==> src/rtl/cpld_link_pkg.sv <==
// Shared constants and helpers for the FPGA<->CPLD 4-wire serial frame link.
package cpld_link_pkg;

  localparam int unsigned FRAME_BITS = 16;
  localparam int unsigned SEG_MSB    = 15;
  localparam int unsigned SEG_LSB    = 8;
  localparam int unsigned LED_MSB    = 4;
  localparam int unsigned BTN_TX_LSB = 3;
  localparam int unsigned BTN_W      = 5;

  localparam logic [7:0] SEG_BLANK = 8'hFF;

  typedef enum logic [2:0] {
    BTN_SEL   = 3'd0,
    BTN_UP    = 3'd1,
    BTN_DOWN  = 3'd2,
    BTN_RIGHT = 3'd3,
    BTN_LEFT  = 3'd4
  } btn_idx_e;

  // Status word returned to the master: buttons at bits [7:3], all else zero.
  function automatic logic [FRAME_BITS-1:0] tx_word(input logic [BTN_W-1:0] btn);
    logic [FRAME_BITS-1:0] w;
    w = '0;
    w[BTN_TX_LSB +: BTN_W] = btn;
    return w;
  endfunction

endpackage

==> src/rtl/cpld_sync_edge.sv <==
// Multi-flop synchronizer for one asynchronous input, with rise/fall detection
// on the synchronized value. All flops clear on reset so no edge is seen after it.
module cpld_sync_edge #(
  parameter int unsigned STAGES = 2
) (
  input  logic clk,
  input  logic rst,
  input  logic i_async,
  output logic o_sync,
  output logic o_rise,
  output logic o_fall
);

  logic [STAGES-1:0] r_sync;
  logic              r_prev;

  always_ff @(posedge clk or posedge rst) begin
    if (rst) begin
      r_sync <= '0;
      r_prev <= 1'b0;
    end else begin
      r_sync <= {r_sync[STAGES-2:0], i_async};
      r_prev <= r_sync[STAGES-1];
    end
  end

  assign o_sync = r_sync[STAGES-1];
  assign o_rise = r_sync[STAGES-1] & ~r_prev;
  assign o_fall = ~r_sync[STAGES-1] & r_prev;

endmodule

==> src/rtl/cpld_frame_slave.sv <==
// CPLD-side frame responder: receives 7-seg/LED frames, returns button status.
// Optional frame watchdog blanking enabled by defining CPLD_FRAME_WDOG_EN.
module cpld_frame_slave
  import cpld_link_pkg::*;
#(
  parameter int unsigned SYNC_STAGES = 2,
  parameter int unsigned TO_W        = 20
) (
  input  logic       clk,
  input  logic       rst,
  input  logic       spi_clk,
  input  logic       spi_load,
  input  logic       spi_mosi,
  output logic       spi_miso,
  input  logic [4:0] btn_n,
  output logic [7:0] seg_n,
  output logic       dig_sel,
  output logic [4:0] leds,
  output logic       frame_err
);

  if (SYNC_STAGES < 2 || TO_W < 1) begin : g_param_check
    $error("cpld_frame_slave: SYNC_STAGES must be >= 2 and TO_W >= 1");
  end

  logic w_clk_sync, w_clk_rise, w_clk_fall;
  logic w_load_sync, w_load_rise, w_load_fall;
  logic w_mosi_s, w_mosi_rise, w_mosi_fall;

  cpld_sync_edge #(.STAGES(SYNC_STAGES)) u_sync_clk (
    .clk(clk), .rst(rst), .i_async(spi_clk),
    .o_sync(w_clk_sync), .o_rise(w_clk_rise), .o_fall(w_clk_fall)
  );

  cpld_sync_edge #(.STAGES(SYNC_STAGES)) u_sync_load (
    .clk(clk), .rst(rst), .i_async(spi_load),
    .o_sync(w_load_sync), .o_rise(w_load_rise), .o_fall(w_load_fall)
  );

  cpld_sync_edge #(.STAGES(SYNC_STAGES)) u_sync_mosi (
    .clk(clk), .rst(rst), .i_async(spi_mosi),
    .o_sync(w_mosi_s), .o_rise(w_mosi_rise), .o_fall(w_mosi_fall)
  );

  logic [BTN_W-1:0] r_btn_meta, r_btn_sync;
  logic [BTN_W-1:0] w_btn;

  always_ff @(posedge clk or posedge rst) begin
    if (rst) begin
      r_btn_meta <= '1;
      r_btn_sync <= '1;
    end else begin
      r_btn_meta <= btn_n;
      r_btn_sync <= r_btn_meta;
    end
  end

  assign w_btn = ~r_btn_sync;

  logic [FRAME_BITS-1:0] r_rx_shr, r_tx_shr;
  logic [4:0]            r_bit_cnt;
  logic [7:0]            r_seg_n;
  logic [LED_MSB:0]      r_leds;
  logic                  r_dig_sel, r_frame_err;
  logic                  w_frame_full, w_commit_ok;

  assign w_frame_full = (r_bit_cnt == 5'(FRAME_BITS));
  assign w_commit_ok  = w_load_fall & w_frame_full;

  // load_fall outranks both shift edges; a coincident clk_rise is dropped.
  always_ff @(posedge clk or posedge rst) begin
    if (rst) begin
      r_rx_shr  <= '0;
      r_bit_cnt <= '0;
    end else if (w_load_fall) begin
      r_bit_cnt <= '0;
    end else if (w_clk_rise) begin
      r_rx_shr <= {w_mosi_s, r_rx_shr[FRAME_BITS-1:1]};
      if (!w_frame_full) r_bit_cnt <= r_bit_cnt + 5'd1;
    end
  end

  always_ff @(posedge clk or posedge rst) begin
    if (rst) begin
      r_tx_shr <= '0;
    end else if (w_load_fall) begin
      r_tx_shr <= tx_word(w_btn);
    end else if (w_clk_fall) begin
      r_tx_shr <= {r_tx_shr[FRAME_BITS-2:0], 1'b0};
    end
  end

  always_ff @(posedge clk or posedge rst) begin
    if (rst) begin
      r_seg_n     <= SEG_BLANK;
      r_leds      <= '0;
      r_dig_sel   <= 1'b0;
      r_frame_err <= 1'b0;
    end else begin
      r_frame_err <= w_load_fall & ~w_frame_full;
      if (w_commit_ok) begin
        r_seg_n   <= r_rx_shr[SEG_MSB:SEG_LSB];
        r_leds    <= r_rx_shr[LED_MSB:0];
        r_dig_sel <= ~r_dig_sel;
      end
    end
  end

  logic w_blank;

`ifdef CPLD_FRAME_WDOG_EN
  logic [TO_W-1:0] r_wdog;

  always_ff @(posedge clk or posedge rst) begin
    if (rst) begin
      r_wdog <= '1;
    end else if (w_commit_ok) begin
      r_wdog <= '0;
    end else if (r_wdog != '1) begin
      r_wdog <= r_wdog + TO_W'(1);
    end
  end

  assign w_blank = &r_wdog;
`else
  assign w_blank = 1'b0;
`endif

  always_comb begin
    seg_n = r_seg_n;
    leds  = r_leds;
    if (w_blank) begin
      seg_n = SEG_BLANK;
      leds  = '0;
    end
  end

  assign dig_sel   = r_dig_sel;
  assign frame_err = r_frame_err;
  assign spi_miso  = r_tx_shr[FRAME_BITS-1];

  logic w_unused;
  assign w_unused = ^{w_clk_sync, w_load_sync, w_load_rise, w_mosi_rise,
                      w_mosi_fall, r_rx_shr[SEG_LSB-1:LED_MSB+1]};

endmodule

==> config.mk <==
export PLATFORM = asap7
export DESIGN_NAME = cpld_frame_slave
export DESIGN_NICKNAME = d
export VERILOG_FILES = /design/src/rtl/cpld_link_pkg.sv /design/src/rtl/cpld_sync_edge.sv /design/src/rtl/cpld_frame_slave.sv
export SDC_FILE = /design/constraint.sdc
export NUM_CORES = 1
export LEC_CHECK = 0
export ABC_AREA = 1
export ABC_CLOCK_PERIOD_IN_PS = 500
export BUFFER_PORTS_ARGS = -buffer_cell BUFx2_ASAP7_75t_R
export CAP_MARGIN = 20
export CORE_MARGIN = 1.2
export CORE_UTILIZATION = 35
export CORNER = BC
export DETAILED_ROUTE_END_ITERATION = 16
export GPL_ROUTABILITY_DRIVEN = 0
export GPL_TIMING_DRIVEN = 0
export PLACE_DENSITY_LB_ADDON = 0.12
export RECOVER_POWER = 50
export SLEW_MARGIN = 15
export SYNTH_ARGS = -nofsm -noshare
export SYNTH_HDL_FRONTEND = slang
export SYNTH_SLANG_ARGS = --single-unit
==> constraint.sdc <==
# times in ps, capacitances in fF
create_clock -name clk -period 500 [get_ports clk]
set_clock_uncertainty 5 [all_clocks]
set_input_delay 25 -clock clk [delete_from_list [all_inputs] [get_ports clk]]
set_output_delay 25 -clock clk [all_outputs]
set_load 2 [all_outputs]
==> out/results.ini, run 1 <==
[place]
dpl-instance-area_um2 = 49.9
hpwlAfterDp_um = 437
port_buffers = 25

[drt]
vias_per_cell = 5.18
route.top_layer_used = M5
wl_um = 622
dr_wl_m3_um = 294
routedWlPerCell_um = 1.34
wl_m4_um = 32
drtPass1Iterations = 3
via_count = 2407
ant_nets = 0
detail_route.wirelength.m2_um = 268
drc = 0
drt_iter0_drc = 49

[cells_and_area]
diodes = 0
drive_above_1_share = 0.275
multiInputGateArea_um2 = 13.1
syn_to_final_growth_pct = 25.7
seqCellArea_um2 = 25.4
nNetsFinal = 391
fillCellCount = 611
design_area_um2 = 53.1
finish.utilization = 0.450

[timing]
period_needed_ps = 184
max_freq_mhz = 5450
min_period_over_period = 0.367
finalHoldViolCount = 0
slew_headroom = 0.628
tightestPinTransition_ps = 119
slew_viol_final = 0
setup_violations = 0
tns_ps = 0
rsz0062_at_grt = no

[power_and_ir_drop]
power.leakage_nw = 23.1
power_density_mw_per_mm2 = 7670
irDropWorstVdd_mv = 2.79
total_power_mw = 0.407

[run]
maxCapViolCount = 0

[logic_synthesis]
seq_area_frac_synth = 0.602
synth_area_leaders = DFFASRHQNx1, OAI21x1, INVx1
syn_area_um2 = 42.2
yosys.area.top_type_share = 0.602
synthTopCellsByCount = DFFASRHQNx1, INVx1, OAI21x1
ys.flop_type = DFFASRHQNx1
synth_comb_area_leader = compound AO/OA/AOI/OAI gates
ys.warnings.count = 1
synth.most_common_cell = DFFASRHQNx1
synthCells = 251
synth_fa_ha_area_frac = 0
yosys.area_share.xor_xnor = 0.00380
synth_compound_area_frac = 0.158
synth_async_sr_flop_share = 1.00
yosys.area.top_type = DFFASRHQNx1
synth.avg_cell_area_um2 = 0.168
yosys_register_bits = 67
synth-simple-area-share = 0.148
ys_types = 24

[floorplanning]
dieArea_um2 = 179
die-height_um = 13.4
ios = 26
core_area_um2 = 118
floorplan.initialDensity = 0.358
rows = 40
die_x_um = 13.4

[clock_network]
numCtsBuffers = 9
cts_tree = done
clockBufferDepth = 2
cts-root-buf = BUFx4
clk_pin_slew_worst_paths_ps = 15
cts.sinks = 67
htree_levels = 3
postCtsSetupRepairBufs = 0
clk_latency_ps = 45

[global_route]
track_usage = 0.0471
grt_max_degree = 33
grt_pass1_wl_um = 1070
grt_pass1_vias = 2293
overflow = 0

[worst_hold_path]
min_to = r_btn_meta[2]$_DFF_PP1_
hp-class = in2reg
min_path_cells = 4
min_from = btn_n[2]

[critical_path]
cp_cell_sequence = NAND3x2 > NOR2x2 > NAND2x2 > BUFx12f > NAND2x2 > OAI21x1
critPathMaxStageDelay_ps = 56
worstPathBufferInverterCount = 1
slowest_stage = DFFASRHQNx1
r2r_slack_ps = 316
crit_arrival_ps = 209
reg2regPathDepth = 6
worstPathRequired_ps = 526
cp-start-kind = register
path_common_cell = NAND2x2
crit_family = simple AND/OR/NAND/NOR gates
worstReg2RegStart = r_bit_cnt[2]$_DFFE_PP0P_
crit_type = reg2reg
crit_path_max_fanout = 10
cp-end-kind = register
r2r-end = r_leds[3]$_DFFE_PP0P_
crit_start = r_bit_cnt[2]$_DFFE_PP0P_

[status]
status = finished, final reports clean

## cell usage in the layout, fill, tap and decap left out
master and n:
INVx3 2, XOR2x2 1, BUFx6f 4, OAI21x1 21, AND3x1 2, NAND2x2 10, INVx2 3, AO21x1 19
DFFASRHQNx1 67, BUFx4 9, OA21x2 8, NOR2x2 3, AO31x2 1, NAND2x1 17, BUFx12f 1, NAND3x1 3
BUFx8 4, NAND3x2 1, INVx1 50, AO22x1 9, BUFx3 3, BUFx2 56, NOR3x1 1, NOR2x1 20
TIEHIx1 67, AOI21x1 3
## tightest hold or removal path: stages
cell and delay [ps]:
BUFx2 10, BUFx2 12, BUFx2 12, BUFx2 12
## layout make-up
cell class,count,share of cell area
multi-input combinational,119,0.247
tap,80,0.0440
timing repair buffer,53,0.0728
clock inverter,1,0.00137
inverter,54,0.0459
buffer,10,0.0236
sequential,67,0.479
tie,67,0.0552
clock buffer,14,0.0319
## state kept, by name (all words and copies together), names as in the netlist
name and flops:
r_btn_meta 5, u_sync_mosi.r_sync 2, frame_err 1, r_bit_cnt 5, r_leds 5, r_btn_sync 5
u_sync_load.r_sync 2, u_sync_clk.r_prev 1, dig_sel 1, r_rx_shr 16, r_tx_shr 13, r_seg_n 8
u_sync_load.r_prev 1, u_sync_clk.r_sync 2
## what timing repair did
action,CTS,global route
endpoints found under the hold margin,18,0
hold buffers,26,0
resized for setup,0,0
## power breakdown
group	switching (mW)	internal [mW]	total, mW
Combinational	0.0381	0.0320	0.0702
Clock	0.0672	0.0820	0.149
Sequential	0.0169	0.171	0.187
Total	0.122	0.285	0.407
## worst max path at each step
stage,endpoint,slack (ps),cells after the start
floorplan,r_btn_meta[0]$_DFF_PP1_,274,1
global placement,r_btn_meta[1]$_DFF_PP1_,214,2
detailed placement,r_leds[3]$_DFFE_PP0P_,320,6
CTS,r_leds[3]$_DFFE_PP0P_,317,6
global route,r_leds[3]$_DFFE_PP0P_,309,6
finish,r_leds[3]$_DFFE_PP0P_,316,6
## cell families after synthesis
logic type	after synthesis
flip-flops	67
AND/OR/NAND/NOR	57
XOR/XNOR	1
buffers and inverters	64
AO/OA/AOI/OAI	61
other	1
## metrics by stage
step / setup WS (ps) / std cells / hold WS (ps)
2_1_floorplan: 274 / 317 / 10.0
3_3_place_gp: 214 / 422 / 21.0
6_report: 316 / 465 / 7.60
3_5_place_dp: 320 / 424 / 21.1
5_1_grt: 309 / 465 / 4.26
4_1_cts: 317 / 465 / 5.67
## routing by layer
| layer | global-route usage | vias to the layer above |
|---|---|---|
| M6 | 0 | 0 |
| M3 | 0.0842 | 65 |
| M2 | 0.109 | 1358 |
| M7 | 0 | - |
| M4 | 0.0181 | 23 |
| M5 | 0.0230 | 0 |
| M1 | - | 961 |
Note: power is estimated with default switching activity, not from simulation.
==> inputs of run 2 (changes only) <==
Settings changed: ABC_CLOCK_PERIOD_IN_PS 500 to 180.
Clock period 500 ps to 180 ps, I/O delays scaled along.
==> run 2 against run 1 <==
Against the previous run:
- via count increased by 3.1%
- global-route usage barely moved
- first-iteration DRC count down 22%
- clock power increased to 2.7 times the previous value
- fmax rose by 5.9%
- sequential power rose to 2.8 times the previous value
- largest cell class unchanged
- largest power group unchanged
==> out/results.ini, run 2 (synthesis results as in run 1) <==
[critical_path]
slowest_stage = DFFASRHQNx1  ; unchanged
crit_type = reg2reg  ; unchanged
crit_path_max_fanout = 10  ; unchanged
crit_family = simple AND/OR/NAND/NOR gates  ; unchanged
crit_arrival_ps = 199  ; was 209 ps
critPathMaxStageDelay_ps = 57  ; was 56 ps
crit_start = r_bit_cnt[2]$_DFFE_PP0P_  ; unchanged
cp-start-kind = register  ; unchanged
worstPathRequired_ps = 206  ; was 526 ps
worstReg2RegStart = r_bit_cnt[2]$_DFFE_PP0P_  ; unchanged
path_common_cell = NAND2x2  ; unchanged
cp_cell_sequence = NAND3x2 > NOR2x2 > NAND2x2 > BUFx12f > NAND2x2 > OAI21x1  ; unchanged
cp-end-kind = register  ; unchanged
worstPathBufferInverterCount = 1  ; unchanged

[global_route]
grt_max_degree = 68  ; was 33
grt_pass1_vias = 2336  ; was 2293
grt_pass1_wl_um = 1090  ; was 1070 µm
track_usage = 0.0475  ; was 0.0471
overflow = 0  ; unchanged

[drt]
drc = 0  ; unchanged
via_count = 2482  ; was 2407
drt_iter0_drc = 38  ; was 49
routedWlPerCell_um = 1.34  ; about the same
detail_route.wirelength.m2_um = 269  ; was 268 µm
wl_um = 637  ; was 622 µm
ant_nets = 0  ; unchanged
vias_per_cell = 5.20  ; was 5.18
drtPass1Iterations = 3  ; unchanged
wl_m4_um = 27  ; was 32 µm
dr_wl_m3_um = 308  ; was 294 µm

[floorplanning]
core_area_um2 = 118  ; unchanged
die-height_um = 13.4  ; unchanged
dieArea_um2 = 179  ; unchanged
die_x_um = 13.4  ; unchanged
ios = 26  ; unchanged
rows = 40  ; unchanged
floorplan.initialDensity = 0.358  ; unchanged

[cells_and_area]
finish.utilization = 0.458  ; was 0.450
reg.largest.list = r_rx_shr (16), r_tx_shr (13), r_seg_n (8)  ; unchanged
regMostFlops = r_rx_shr  ; unchanged
seqCellArea_um2 = 25.4  ; unchanged
nNetsFinal = 403  ; was 391
multiInputGateArea_um2 = 13.1  ; unchanged
largest_register_ffs = 16  ; unchanged
syn_to_final_growth_pct = 27.9  ; was 25.7%
final_cell_mix = BUFx2, DFFASRHQNx1, TIEHIx1  ; was DFFASRHQNx1, TIEHIx1, BUFx2
fillCellCount = 576  ; was 611
diodes = 0  ; unchanged
drive_above_1_share = 0.297  ; was 0.275

[clock_network]
cts-root-buf = BUFx4  ; unchanged
clockBufferDepth = 2  ; unchanged
cts_tree = done  ; unchanged
clk_latency_ps = 45  ; about the same
cts.sinks = 67  ; unchanged
numCtsBuffers = 9  ; unchanged
clk_pin_slew_worst_paths_ps = 16  ; was 15 ps
htree_levels = 3  ; unchanged

[place]
port_buffers = 25  ; unchanged
hpwlAfterDp_um = 420  ; was 437 µm

[timing]
min_period_over_period = 0.963  ; was 0.367
tightestPinTransition_ps = 117  ; was 119 ps
fin_hold_ws_ps = 3.23  ; was 7.60 ps
setup_violations = 0  ; unchanged
slew_headroom = 0.634  ; was 0.628
period_needed_ps = 173  ; was 184 ps
max_freq_mhz = 5770  ; was 5450 MHz
finalHoldViolCount = 0  ; unchanged
rsz0062_at_grt = no  ; unchanged
tns_ps = 0  ; unchanged
slew_viol_final = 0  ; unchanged

[power_and_ir_drop]
total_power_mw = 1.13  ; was 0.407 mW
power_density_mw_per_mm2 = 20900  ; was 7670 mW/mm²
irDropWorstVdd_mv = 8.46  ; was 2.79 mV
power.leakage_nw = 23.9  ; was 23.1 nW

[run]
maxCapViolCount = 0  ; unchanged

[worst_hold_path]
min_from = spi_mosi  ; was btn_n[2]
hp-class = in2reg  ; unchanged

[status]
status = finished, final reports clean  ; unchanged

[run 2: layer usage]
layer | share of wire | vias to the layer above | global-route usage
M1 | - | 984 | -
M2 | 0.42 | 1394 | 0.106
M3 | 0.48 | 77 | 0.0879
M4 | 0.042 | 27 | 0.0141
M5 | 0.049 | 0 | 0.0271
M6 | 0 | 0 | 0
M7 | 0 | - | 0
[run 2: final cells by class]
cell class / count / area share
tap: 80 / 0.0432
clock buffer: 14 / 0.0305
clock inverter: 1 / 0.00135
inverter: 54 / 0.0451
sequential: 67 / 0.470
tie: 67 / 0.0543
buffer: 10 / 0.0232
timing repair buffer: 65 / 0.0894
multi-input combinational: 119 / 0.243
[run 2: repair_timing]
action,CTS,global route
endpoints found under the hold margin,8,35
setup buffers,2,0
resized for setup,0,0
setup endpoints to repair,7,0
hold buffers,32,4
[run 2: worst paths after layout]
kind	end	slack, ps	cells after the start
max	r_leds[3]$_DFFE_PP0P_	7	6
min	u_sync_mosi.r_sync[0]$_DFF_PP0_	3	5
max reg2reg	r_leds[3]$_DFFE_PP0P_	7	6
min reg2reg	r_btn_sync[1]$_DFF_PP1_	25	1
max in group asynchronous	r_btn_sync[2]$_DFF_PP1_	11	7
min in group asynchronous	dig_sel$_DFFE_PP0P_	6	6
[run 2: worst min-delay path, stage by stage]
cell   delay (ps)
BUFx2          10
BUFx2          12
BUFx2          12
BUFx2          12
BUFx2          12
[run 2: report_power, final]
part           total, mW  switching (mW)  internal (mW)
registers          0.521          0.0471          0.474
clock network      0.409           0.187          0.223
logic              0.200           0.107         0.0926
total               1.13           0.341          0.789
[run 2: stage by stage]
step	setup WS [ps]	cell area [µm²]	std cells
final	6.68	54.0	477
after global routing	2.87	54.0	477
after CTS	8.23	53.6	471
after detailed placement	-0.0473	49.3	422
after global placement	0.554	49.3	422
after floorplan	13.5	45.1	317
==> inputs of run 3 (changes only) <==
Settings changed: MAX_ROUTING_LAYER from default to M5, PLACE_DENSITY from default to 0.57, PLACE_DENSITY_LB_ADDON 0.12 to default.
==> run 3 against run 2 <==
Against the previous run:
- total power increased by 0.25%
- non-clock buffer count increased by 4
- register-to-register slack about the same
- sequential share of layout area decreased by 0.30 points
- die area unchanged
- fmax fell by 0.44%
- clock-buffer cell count is the same
- critical path type unchanged
- largest power group unchanged
==> out/results.ini, run 3 (synthesis results as in run 1) <==
[status]
status = finished, final reports clean  ; unchanged

[critical_path]
r2r_slack_ps = 6  ; was 7 ps
cp-start-kind = register  ; unchanged
crit_arrival_ps = 201  ; was 199 ps
crit_type = reg2reg  ; unchanged
reg2regPathDepth = 7  ; was 6
worstPathRequired_ps = 206  ; about the same
crit_path_max_fanout = 10  ; unchanged
worstReg2RegStart = r_bit_cnt[4]$_DFFE_PP0P_  ; was r_bit_cnt[2]$_DFFE_PP0P_
r2r-end = r_leds[1]$_DFFE_PP0P_  ; was r_leds[3]$_DFFE_PP0P_
crit_start = r_bit_cnt[4]$_DFFE_PP0P_  ; was r_bit_cnt[2]$_DFFE_PP0P_
cp-end-kind = register  ; unchanged

[floorplanning]
core_area_um2 = 118  ; unchanged
die-height_um = 13.4  ; unchanged
ios = 26  ; unchanged
rows = 40  ; unchanged
floorplan.initialDensity = 0.358  ; unchanged
dieArea_um2 = 179  ; unchanged
die_x_um = 13.4  ; unchanged

[timing]
finalHoldViolCount = 0  ; unchanged
period_needed_ps = 174  ; was 173 ps
min_period_over_period = 0.967  ; was 0.963
slew_headroom = 0.678  ; was 0.634
setup_violations = 0  ; unchanged
tightestPinTransition_ps = 103  ; was 117 ps
rsz0062_at_grt = no  ; unchanged
max_freq_mhz = 5740  ; was 5770 MHz
slew_viol_final = 0  ; unchanged

[power_and_ir_drop]
power.leakage_nw = 24.5  ; was 23.9 nW
irDropWorstVdd_mv = 7.60  ; was 8.46 mV
power_density_mw_per_mm2 = 20800  ; was 20900 mW/mm²

[global_route]
grt_util_m2 = 0.102  ; was 0.106
overflow = 0  ; unchanged
grt_pass1_vias = 2399  ; was 2336
m4_usage = 0.0161  ; was 0.0141
busiest_layer = M2  ; unchanged
grt_max_degree = 68  ; unchanged
use_m3 = 0.0886  ; was 0.0879
grt_pass1_wl_um = 1080  ; was 1090 µm
track_usage = 0.0611  ; was 0.0475

[drt]
wl_um = 632  ; was 637 µm
drc = 0  ; unchanged
routedWlPerCell_um = 1.31  ; was 1.34 µm
detail_route.wirelength.m2_um = 262  ; was 269 µm
wl_m4_um = 34  ; was 27 µm
drt_iter0_drc = 47  ; was 38
dr_wl_m3_um = 310  ; was 308 µm
drtPass1Iterations = 3  ; unchanged
vias_per_cell = 5.24  ; was 5.20
ant_nets = 0  ; unchanged
via_count = 2522  ; was 2482

[place]
port_buffers = 25  ; unchanged
hpwlAfterDp_um = 411  ; was 420 µm
dpl-instance-area_um2 = 49.3  ; unchanged

[clock_network]
htree_levels = 3  ; unchanged
numCtsBuffers = 9  ; unchanged
ctsResizeCount = 0  ; unchanged
clk_pin_slew_worst_paths_ps = 15  ; was 16 ps
cts-root-buf = BUFx4  ; unchanged
clk_latency_ps = 46  ; was 45 ps
cts_tree = done  ; unchanged
clockBufferDepth = 2  ; unchanged
cts.sinks = 67  ; unchanged

[cells_and_area]
syn_to_final_growth_pct = 28.7  ; was 27.9%
nNetsFinal = 407  ; was 403
design_area_um2 = 54.3  ; was 54.0 µm²
reg.largest.list = r_rx_shr (16), r_tx_shr (13), r_seg_n (8)  ; unchanged
largest_register_ffs = 16  ; unchanged
drive_above_1_share = 0.304  ; was 0.297
regMostFlops = r_rx_shr  ; unchanged
final_cell_mix = BUFx2, DFFASRHQNx1, TIEHIx1  ; unchanged
diodes = 0  ; unchanged
finish.utilization = 0.461  ; was 0.458

[worst_hold_path]
min_from = btn_n[1]  ; was spi_mosi
min_to = r_btn_meta[1]$_DFF_PP1_  ; was u_sync_mosi.r_sync[0]$_DFF_PP0_
hp-class = in2reg  ; unchanged
min_path_cells = 5  ; unchanged

[run]
maxCapViolCount = 0  ; unchanged

## run 3: worst max path at each step
| stage | end | cells past startpoint |
|---|---|---|
| final | r_leds[1]$_DFFE_PP0P_ | 7 |
| after global routing | r_leds[0]$_DFFE_PP0P_ | 7 |
| after CTS | r_leds[1]$_DFFE_PP0P_ | 7 |
| after detailed placement | r_leds[1]$_DFFE_PP0P_ | 6 |
| after global placement | r_leds[1]$_DFFE_PP0P_ | 6 |
| after floorplan | r_leds[3]$_DFFE_PP0P_ | 6 |
## run 3: final cells by class
cell class	instances	area, µm²
plain buffers	10	1.25
clock inverters	1	0.0729
tie cells	67	2.93
repair buffers	69	5.18
multi-input cells	119	13.1
fillers	606	63.5
inverters	54	2.43
well taps	80	2.33
clock buffers	14	1.65
flip-flops and latches	67	25.4
## run 3: critical path, cell delays in order, from the launching register on
cell and delay (ps):
DFFASRHQNx1 49, INVx2 14, NAND2x2 14, NOR2x2 14, NAND2x2 22, BUFx12f 23
NAND2x2 7, OAI21x1 6
## run 3: per-layer routing
layer / share of wire / up-vias
M4: 0.054 / 23
M6: 0 / 0
M2: 0.41 / 1436
M3: 0.49 / 71
M5: 0.040 / 0
M1: - / 992
M7: 0 / -
## run 3: power breakdown
group | internal (mW) | switching (mW)
clock network | 0.223 | 0.187
logic | 0.0938 | 0.109
registers | 0.474 | 0.0467
## run 3: stage by stage
stage	TNS (ps)	total power, mW	setup slack, ps	std cells	hold WS [ps]
3_5_place_dp	-0.959	0.715	-0.436	422	5.13
4_1_cts	0	1.14	0.0994	470	1.31
5_1_grt	0	1.18	1.11	481	0.0328
6_report	0	1.13	5.91	481	3.31
2_1_floorplan	0	0.691	13.5	317	-5.97
3_3_place_gp	-9.30	0.713	-2.03	422	5.06
## run 3: repair_timing
action | CTS | global route
endpoints found under the setup margin | 7 | 7
setup buffers | 1 | 5
endpoints found under the hold margin | 8 | 22
hold buffers | 32 | 4
pin swaps | 0 | 1
